[config.mk]
export PLATFORM = ihp-sg13g2
export DESIGN_NAME = md_hilo_ctrl
export DESIGN_NICKNAME = d
export VERILOG_FILES = /design/src/rtl/md_hilo_ctrl.sv
export SDC_FILE = /design/constraint.sdc
export NUM_CORES = 1
export LEC_CHECK = 0
export ABC_CLOCK_PERIOD_IN_PS = 6400
export BUFFER_PORTS_ARGS = -buffer_cell sg13g2_buf_4
export CAP_MARGIN = 0
export CORE_ASPECT_RATIO = 0.75
export CORE_UTILIZATION = 50
export DETAILED_ROUTE_END_ITERATION = 10
export PLACE_DENSITY = 0.9
export SLEW_MARGIN = 10
export SYNTH_ARGS = -nofsm -noshare
export SYNTH_HDL_FRONTEND = slang
export SYNTH_SLANG_ARGS = --single-unit
[constraint.sdc]
create_clock -name clk -period 6.4 [get_ports clk]
set_input_delay 1.28 -clock clk [delete_from_list [all_inputs] [get_ports clk]]
set_output_delay 1.28 -clock clk [all_outputs]
set_load 0.05 [all_outputs]
[src/rtl/md_hilo_ctrl.sv]
// HI/LO sequencer for the external multiply/divide unit: launch, latency count,
// result capture into HI/LO, and execute-stage stall while an operation is in flight.
module md_hilo_ctrl #(
    parameter int MUL_CYCLES = 2,
    parameter int DIV_CYCLES = 33
) (
    input  logic        clk,
    input  logic        reset,
    input  logic        md_valid,
    input  logic [1:0]  md_op,
    input  logic [31:0] md_a,
    input  logic [31:0] md_b,
    input  logic        mt_valid,
    input  logic        mt_sel,
    input  logic [31:0] mt_data,
    input  logic        mf_valid,
    input  logic [63:0] unit_result,
    output logic        unit_start,
    output logic [1:0]  unit_op,
    output logic [31:0] unit_a,
    output logic [31:0] unit_b,
    output logic        stop,
    output logic        busy,
    output logic        md_complete,
    output logic [63:0] md_result,
    output logic [31:0] hi,
    output logic [31:0] lo
);

    typedef enum logic {S_IDLE = 1'b0, S_RUN = 1'b1} state_t;

    localparam logic [5:0] MUL_LOAD = 6'(MUL_CYCLES - 1);
    localparam logic [5:0] DIV_LOAD = 6'(DIV_CYCLES - 1);

    state_t      r_state;
    state_t      w_next;
    logic [5:0]  r_cnt;
    logic        r_start;
    logic        r_complete;
    logic [1:0]  r_op;
    logic [31:0] r_a;
    logic [31:0] r_b;
    logic [31:0] r_hi;
    logic [31:0] r_lo;
    logic [63:0] r_result;
    logic        w_accept;
    logic        w_mt_wr;
    logic        w_done;

    always_ff @(posedge clk or posedge reset) begin
        if (reset) begin
            r_state <= S_IDLE;
        end else begin
            r_state <= w_next;
        end
    end

    always_comb begin
        w_next = r_state;
        unique case (r_state)
            S_IDLE: if (md_valid) w_next = S_RUN;
            S_RUN:  if (r_cnt == 6'd0) w_next = S_IDLE;
        endcase
    end

    // An MD issue takes the slot; a simultaneous MTHI/MTLO is dropped.
    always_comb begin
        w_accept = 1'b0;
        w_mt_wr  = 1'b0;
        w_done   = 1'b0;
        unique case (r_state)
            S_IDLE: begin
                w_accept = md_valid;
                w_mt_wr  = mt_valid & ~md_valid;
            end
            S_RUN: w_done = (r_cnt == 6'd0);
        endcase
    end

    always_ff @(posedge clk or posedge reset) begin
        if (reset) begin
            r_cnt      <= 6'd0;
            r_start    <= 1'b0;
            r_complete <= 1'b0;
            r_op       <= 2'd0;
            r_a        <= 32'd0;
            r_b        <= 32'd0;
            r_hi       <= 32'd0;
            r_lo       <= 32'd0;
            r_result   <= 64'd0;
        end else begin
            r_start    <= w_accept;
            r_complete <= w_done;
            if (w_accept) begin
                r_op  <= md_op;
                r_a   <= md_a;
                r_b   <= md_b;
                r_cnt <= md_op[1] ? DIV_LOAD : MUL_LOAD;
            end else if (r_state == S_RUN && r_cnt != 6'd0) begin
                r_cnt <= r_cnt - 6'd1;
            end
            if (w_done) begin
                r_hi     <= unit_result[63:32];
                r_lo     <= unit_result[31:0];
                r_result <= unit_result;
            end else if (w_mt_wr) begin
                if (mt_sel) begin
                    r_hi <= mt_data;
                end else begin
                    r_lo <= mt_data;
                end
            end
        end
    end

    assign busy        = (r_state == S_RUN);
    assign stop        = busy & (md_valid | mf_valid | mt_valid);
    assign unit_start  = r_start;
    assign unit_op     = r_op;
    assign unit_a      = r_a;
    assign unit_b      = r_b;
    assign md_complete = r_complete;
    assign md_result   = r_result;
    assign hi          = r_hi;
    assign lo          = r_lo;

endmodule

==> flow_summary.yaml, run 1 <==
floorplan:
  fp.dieH_um: 188
  rows: 40
  core_um2: 30800
  io_pins: 366
  die_w_um: 239
  initial_core_util_pct: 50.6
  dieArea_um2: 44900
  taps: 0
sta:
  finalCritPeriodShare_pct: 46.2
  whs_ns: 0.283
  max_slew.worst_pin.slew_ns: 0.388
  finalHoldViolCount: 0
  relSlewSlack_pct: 84.5
  finClkSkew_ns: 0.00961
  finalCriticalPeriod_ns: 2.95
  rsz0062_at_grt: "false"
  finalSetupTns_ns: 0
  setup_violations: 0
  finalMaxSlewViolations: 0
  timing.fmax_mhz: 338
  fanout_violations: 0
routing:
  dr_wl_metal4_um: 188
  via_per_inst: 5.88
  drt_iter0_drc: 233
  wl_per_cell_um: 38.0
  metal3WireLength_mm: 17.1
  metal2_length_mm: 19.7
  vias: 5709
  ant_nets: 0
  drc: 0
  routed_wl_mm: 36.9
  routed.top_layer: "Metal4"
  drt_first_pass_iters: 4
worst_setup_path:
  cp.required_ns: 5.12
  crit_path_start_kind: "input pin"
  crit_start: "md_valid"
  critPathArrivalTime_ns: 1.67
  criticalPathCategory: "in -> out"
  cp-end-kind: "output port"
  r2r-start: "r_cnt[0]"
  cp_max_fo: 5
final_layout:
  drive_gt1_share_pct: 41.5
  fillers: 1168
  nets: 1138
  antenna_cells: 0
  layoutNonFillerInstCount: 971
  stdcell_area_um2: 22200
  syn2layout_area_growth_pct: 42.7
cts:
  cts_sinks: 203
  cts_resized: 0
  cts_max_path_buffers: 3
  h-tree-depth: 2
  post-cts-setup-buffers: 0
  cts_tree: "done"
  hold_buffers: 0
  clk_latency_ns: 0.29
  clk_pin_slew_worst_paths_ns: 0.03
  numCtsBuffers: 31
  clockRootBuffer: "buf_8"
flow_run:
  maxCapViolCount: 0
global_route:
  grt.total_usage_pct: 10.6
  gr-total-overflow: 0
  antenna_found_initial: 0
  grt_pass1_wl_mm: 54.0
  grt_pass1_vias: 6528
  grt_max_degree: 9
placement:
  dp.final_hpwl_mm: 30.0
  place_congestion: 0.600
  port_buffers: 365
  place_area_um2: 20800
  dp_cells: 937
pwr:
  power_density_nw_per_um2: 310
  power_leakage_nw: 781
  peakVddDrop_v: 0.00323
  power_mw: 6.88
worst_hold_path:
  hold_start: "unit_op[1]"
  min_path_type: "reg -> reg"
logic_synthesis:
  ys_seq_area_share_pct: 63.8
  syn-num-nets: 702
  syn_inst: 534
  avgSynthCellArea_um2: 29.2
  synth.ff_latch_count: 203
  synth.distinct_cells: 20
  netlist_area_um2: 15600
  yosys_warnings: 1
run_status:
  outcome: "finished clean"
==> state kept, by name (all words and copies together), names as in the netlist, 2 cells and up <==
| name | flops |
|---|---|
| unit_op | 2 |
| unit_a | 32 |
| hi | 32 |
| lo | 32 |
| unit_b | 32 |
| md_result | 64 |
| r_cnt | 6 |
==> per-stage QoR <==
stage / util (%) / setup WS [ns]
after floorplan: - / 1.47
after global placement: 67.6 / 3.36
after detailed placement: 67.6 / 3.33
after CTS: 72.2 / 3.46
after global routing: 72.2 / 3.44
final: 72.2 / 3.45
==> power by group <==
part / switching (mW) / internal (mW)
Combinational: 1.60 / 1.32
Clock: 0.360 / 0.711
Sequential: 0.263 / 2.62
==> path summary, 6_finish.rpt <==
check,slack [ns],endpoint,cells after the start
max,3.45,stop,4
min,0.28,unit_op[1],2
max reg2reg,4.18,md_result[45],9
min reg2reg,0.28,unit_op[1],2
max in group asynchronous,3.59,md_result[50],8
min in group asynchronous,1.33,unit_b[17],2
==> layout by cell type (no fill, tap or decap), types with 2 or more instances in the layout <==
cell      instances
buf_4           365
mux2_1          258
dfrbpq_1        203
buf_1            69
buf_16           29
o21ai_1          11
nor2_1            6
nand2_1           6
buf_8             5
inv_1             4
nor2b_1           3
nor3_2            2
nand3_1           2
a21oi_1           2
==> cell type report <==
type / count / area (um^2) / area share [%]
timing repair buffer: 434 / 5800 / 26.1
sequential: 203 / 9940 / 44.7
multi-input combinational: 295 / 5020 / 22.6
inverter: 5 / 29.0 / 0.131
clock buffer: 34 / 1430 / 6.45
==> critical path, stage by stage <==
cell,delay (ns)
buf_4,0.07
nor3_1,0.14
nor2_1,0.07
buf_4,0.11
==> logic make-up (layout without fill, tap and decap cells) <==
kind of cell / Yosys count / in the layout / share of synthesized area (%)
flip-flops: 203 / 203 / 63.8
buffers and inverters: 36 / 473 / 3.95
multiplexers: 258 / 258 / 30.0
AO/OA/AOI/OAI: 13 / 13 / 0.757
AND/OR/NAND/NOR: 24 / 24 / 1.41
==> per-layer routing <==
metal   GRT usage [%]  vias to the layer above
Metal4         0.0683                        0
Metal1              -                     2946
Metal2           25.5                     2721
Metal3           17.6                       42
Metal5              0                        -
==> synth_stat cells <==
master,count,share of area [%]
buf_8,9,1.4
nor2b_1,3,0.17
buf_2,7,0.41
inv_2,1,0.047
mux2_1,258,30
and3_1,1,0.082
nor3_1,1,0.058
nor2_2,1,0.070
nor3_2,2,0.21
buf_16,3,0.87
dfrbpq_1,203,64
nor2_1,6,0.28
and2_1,1,0.058
nand2_1,6,0.28
nand3b_1,1,0.082
o21ai_1,11,0.64
a21oi_1,2,0.12
buf_4,12,1.1
inv_1,4,0.14
nand3_1,2,0.12
Power figures use the tool's default switching activity.
==> inputs of run 2 (changes only) <==
Settings changed: ABC_AREA set to 1, ABC_CLOCK_PERIOD_IN_PS 6400 to 2700, CORE_UTILIZATION 50 to 45, PLACE_DENSITY 0.9 to 0.87.
Clock period 6.4 ns to 2.7 ns, I/O delays scaled along.
==> run 2 against run 1 <==
Against the previous run:
- synthesized cell count grew 42%
- worst hold slack gained 0.017 ns
- flip-flop and latch count is the same
- largest cell class unchanged
- largest power group is now registers
- highest routed layer unchanged
==> flow_summary.yaml, run 2 <==
pwr:
  combPwrFrac_pct: 39.7
  p_clk_share_pct: 16.5
  p_int_mw: 10.2
  power_density_nw_per_um2: 697
  p_sw_share_pct: 34.2
  peakVddDrop_v: 0.00551
  power_leakage_nw: 888
  seq_power_share_pct: 43.8
  power_switching_mw: 5.29
worst_setup_path:
  criticalPathCategory: "reg -> reg"
  critPathArrivalTime_ns: 1.98
  cp_slowest_cell: "nor2_1"
  rrSetupSlack_ns: 0.89
  cp.required_ns: 2.87
  cp_max_fo: 8
  cp_cell_sequence: "nor3_2 -> nand4_1 -> nor2_1 -> buf_8 -> buf_1 -> nand2_1 -> a21oi_1"
  reg2reg_to: "lo[0]"
  r2r-start: "r_cnt[0]"
  cp-end-kind: "flip-flop"
  cpPeakStageDelay_ns: 0.55
  crit_path_start_kind: "flip-flop"
  ff2ff_path_depth: 7
floorplan:
  io_pins: 366
  die_w_um: 247
  taps: 0
  dieArea_um2: 48100
  rows: 41
  initial_core_util_pct: 46.4
  core_um2: 32800
  fp.dieH_um: 194
logic_synthesis:
  synth_commonest_cells: "203 x dfrbpq_1, 131 x o21ai_1, 92 x nand2_1"
  netlist_area_um2: 15200
  avgSynthCellArea_um2: 20.1
  synth.ff_latch_count: 203
  synth_flop_cell: "dfrbpq_1"
  syn_inst: 759
  ys_seq_area_share_pct: 65.3
  synth_top_area_cell: "dfrbpq_1"
  yosysMostFrequentCell: "dfrbpq_1"
  synth.distinct_cells: 20
  yosys_warnings: 1
  synth_top_cell_area_share_pct: 65.3
  yosys-top-cells-area: "dfrbpq_1 65%, o21ai_1 7.8%, mux2_1 7.7%, nand2_1 4.4%, a21oi_1 3.5%"
  syn-num-nets: 927
sta:
  finalHoldViolCount: 0
  relSlewSlack_pct: 73.4
  max_slew.worst_pin.slew_ns: 0.666
  finalSetupTns_ns: 0
  timing.fmax_mhz: 552
  finalMaxSlewViolations: 0
  fanout_violations: 0
  finClkSkew_ns: 0.00690
  finalCritPeriodShare_pct: 67.1
  rsz0062_at_grt: "false"
  finalCriticalPeriod_ns: 1.81
  setup_violations: 0
routing:
  dr_wl_metal4_um: 598
  routed_wl_mm: 39.7
  metal3WireLength_mm: 18.9
  drc: 0
  wl_per_cell_um: 32.7
  vias: 6941
  drt_iter0_drc: 319
  ant_nets: 0
  metal2_length_mm: 20.2
  drt_first_pass_iters: 4
  via_per_inst: 5.72
final_layout:
  final_common_cell: "buf_4"
  drive_gt1_share_pct: 34.3
  antenna_cells: 0
  stdcell_area_um2: 22200
  largest_reg_flops: 64
  final_cell_mix: "365 x buf_4, 203 x dfrbpq_1, 131 x o21ai_1"
  syn2layout_area_growth_pct: 45.9
  nets: 1381
  post-route-util_pct: 67.7
global_route:
  grt_pass1_wl_mm: 57.8
  grt_max_degree: 9
  grt.total_usage_pct: 10.7
  antenna_found_initial: 0
  gr-total-overflow: 0
  grt_pass1_vias: 7420
worst_hold_path:
  hold_end: "md_result[34]"
  hold_start: "md_result[34]"
  min_path_type: "reg -> reg"
  hold_depth: 2
cts:
  cts_tree: "done"
  cts_resized: 0
  numCtsBuffers: 31
  h-tree-depth: 2
  clk_pin_slew_worst_paths_ns: 0.03
  hold_buffers: 0
  cts_max_path_buffers: 3
  post-cts-setup-buffers: 0
  clk_latency_ns: 0.30
  cts_sinks: 203
  clockRootBuffer: "buf_8"
placement:
  port_buffers: 365
  place_congestion: 0.597
  place_area_um2: 20800
  dp.final_hpwl_mm: 33.0
flow_run:
  maxCapViolCount: 0
run_status:
  outcome: "finished clean"
[run 2: final cells by class]
cell class | instances | area [um^2]
Fill cell | 1445 | 10600
Sequential cell | 203 | 9940
Timing Repair Buffer | 465 | 6090
Multi-Input combinational cell | 436 | 4310
Clock buffer | 34 | 1430
Inverter | 76 | 415
[run 2: worst max path at each step]
| stage | from | to | slack, ns |
|---|---|---|---|
| 6_report | r_cnt[0] | lo[0] | 0.89 |
| 5_1_grt | r_cnt[0] | lo[0] | 0.71 |
| 4_1_cts | r_cnt[0] | hi[29] | 0.87 |
| 3_5_place_dp | md_valid | hi[26] | 0.81 |
| 3_3_place_gp | md_valid | hi[26] | 0.85 |
| 2_1_floorplan | reset | busy | 0.21 |
[run 2: stage by stage]
stage          setup slack [ns]  total power, mW  hold WS, ns  std cells
2_1_floorplan             0.206             10.4        0.288        759
3_3_place_gp              0.854             12.8        0.291       1180
3_5_place_dp              0.812             12.9        0.295       1180
4_1_cts                   0.866             15.5        0.299       1214
5_1_grt                   0.708             16.0        0.314       1214
6_report                  0.887             15.5        0.300       1214
[run 2: kinds of logic after synthesis]
family          count (synthesis)  synth area share (%)
compound gates                193                  11.6
xor+xnor                        2                 0.191
buf+inv                       120                  6.32
flops                         203                  65.3
mux                            65                  7.75
simple gates                  176                  8.79
[run 2: power by group through the flow]
| stage | logic, mW | clock network [mW] | registers (mW) |
|---|---|---|---|
| after floorplan | 1.45 | 0 | 8.98 |
| after global placement | 6.05 | 0 | 6.74 |
| after detailed placement | 6.17 | 0 | 6.77 |
| after CTS | 6.18 | 2.57 | 6.77 |
| after global routing | 6.46 | 2.67 | 6.87 |
| final | 6.14 | 2.55 | 6.78 |
[run 2: metal layers]
metal   vias up  part of all wire, %  global-route usage [%]
Metal4        0                  1.5                  0.0562
Metal3      120                   48                    18.2
Metal5        -                    0                       0
Metal2     3253                   51                    25.2
Metal1     3568                    -                       -
[run 2: critical path, delay by kind of cell (launching register included)]
| family | cells | cell delay, ns |
|---|---|---|
| flip-flops | 1 | 0.21 |
| AND/OR/NAND/NOR | 4 | 0.99 |
| AO/OA/AOI/OAI | 1 | 0.10 |
| buffers and inverters | 2 | 0.37 |
==> inputs of run 3 (changes only) <==
Settings changed: ABC_CLOCK_PERIOD_IN_PS 2700 to 1800, CORE_UTILIZATION 45 to 49, PLACE_DENSITY 0.87 to 0.89.
Clock period 2.7 ns to 1.8 ns, I/O delays scaled along.
==> run 3 against run 2 <==
Against the previous run:
- via count up 1.1%
- highest routed layer unchanged
- die area fell by 6.9%
- total power rose by 50%
- maximum frequency up 14%
- clock-buffer cell count unchanged
==> flow_summary.yaml, run 3 (synthesized netlist as in run 2, its figures left out) <==
floorplan:
  fp.dieH_um: 188
  rows: 40
  taps: 0
  core_um2: 30700
  dieArea_um2: 44700
  die_w_um: 239
  initial_core_util_pct: 49.6
  io_pins: 366
worst_setup_path:
  crit_path_start_kind: "flip-flop"
  rrSetupSlack_ns: 0.21
  cp_top_family: "buffers and inverters"
  criticalPathCategory: "reg -> reg"
  critPathArrivalTime_ns: 1.76
  cp_cell_sequence: "nor3_2 -> nand4_1 -> nor2_1 -> buf_2 -> buf_2 -> buf_1 -> buf_1 -> o21ai_1"
  r2r-start: "r_cnt[0]"
  cp.buffers_inverters: 4
  ff2ff_path_depth: 8
  cp.required_ns: 1.96
  crit_start: "r_cnt[0]"
  crit_path_end: "md_result[53]"
  cp_slowest_cell: "dfrbpq_1"
  cp.depth: 8
  reg2reg_to: "md_result[53]"
  cpPeakStageDelay_ns: 0.22
  cp_max_fo: 8
  cp-end-kind: "flip-flop"
cts:
  cts_sinks: 203
  post-cts-setup-buffers: 0
  cts_tree: "done"
  cts_max_path_buffers: 3
  hold_buffers: 0
  numCtsBuffers: 31
  h-tree-depth: 2
  clockRootBuffer: "buf_8"
  clk_pin_slew_worst_paths_ns: 0.03
  cts_resized: 0
  clk_latency_ns: 0.29
sta:
  finalSetupTns_ns: 0
  finalCriticalPeriod_ns: 1.59
  max_slew.worst_pin.slew_ns: 0.254
  fanout_violations: 0
  timing.fmax_mhz: 628
  relSlewSlack_pct: 89.9
  setup_violations: 0
  finalHoldViolCount: 0
  rsz0062_at_grt: "false"
  finalMaxSlewViolations: 0
  finalCritPeriodShare_pct: 88.5
  finClkSkew_ns: 0.00860
  whs_ns: 0.251
routing:
  vias: 7018
  metal2_length_mm: 21.4
  via_per_inst: 5.74
  drt_iter0_drc: 353
  drt_first_pass_iters: 5
  wl_per_cell_um: 33.0
  ant_nets: 0
  drc: 0
  dr_wl_metal4_um: 763
  metal3WireLength_mm: 18.2
  routed_wl_mm: 40.4
final_layout:
  final_cell_mix: "368 x buf_4, 203 x dfrbpq_1, 131 x o21ai_1"
  final_common_cell: "buf_4"
  nets: 1390
  syn2layout_area_growth_pct: 46.1
  largest_reg_flops: 64
  drive_gt1_share_pct: 34.8
  antenna_cells: 0
  stdcell_area_um2: 22200
pwr:
  power_density_nw_per_um2: 1050
  power_leakage_nw: 757
  peakVddDrop_v: 0.0208
placement:
  port_buffers: 365
  place_congestion: 0.614
  dp.final_hpwl_mm: 32.7
  place_area_um2: 20800
global_route:
  grt_pass1_vias: 7614
  antenna_found_initial: 0
  gr-total-overflow: 0
  grt_pass1_wl_mm: 59.8
  grt_max_degree: 9
  grt.total_usage_pct: 11.6
run_status:
  outcome: "finished clean"
flow_run:
  maxCapViolCount: 0
worst_hold_path:
  min_path_type: "in -> reg"
run 3: worst min-delay path by stage:
stage                         start            end  depth (start not counted)
finish              unit_result[10]  md_result[10]                          3
global route        unit_result[10]  md_result[10]                          3
CTS                 unit_result[10]  md_result[10]                          3
detailed placement           hi[31]         hi[31]                          2
global placement             hi[30]         hi[30]                          2
floorplan                  r_cnt[2]       r_cnt[2]                          2
run 3: layout make-up:
type | instances | area, um^2
multi-input combinational | 436 | 4310
fill | 1253 | 8460
sequential | 203 | 9940
clock buffer | 34 | 1430
inverter | 76 | 419
timing repair buffer | 474 | 6130
run 3: metrics by stage:
step                      total power, mW  setup slack [ns]  utilization, %  cells
final                                23.3             0.207            72.5   1223
after global placement               19.2             0.292            67.8   1189
after floorplan                      15.6             0.341               -    759
after CTS                            23.3             0.227            72.5   1223
after detailed placement             19.4             0.248            67.8   1189
after global routing                 24.0             0.109            72.5   1223
run 3: metal layers:
metal	track usage [%]	part of all wire, %	up-vias
Metal1	-	-	3589
Metal2	28.3	53	3312
Metal4	0.156	1.9	0
Metal5	0	0	-
Metal3	18.9	45	117
run 3: power breakdown:
| group | total [mW] | internal, mW | switching (mW) |
|---|---|---|---|
| sequential | 10.1 | 9.27 | 0.866 |
| clock | 3.84 | 2.53 | 1.31 |
| combinational | 9.28 | 3.44 | 5.83 |
run 3: tightest hold or removal path, stage by stage:
cell     delay, ns
buf_4         0.06
nand2_1       0.05
o21ai_1       0.04
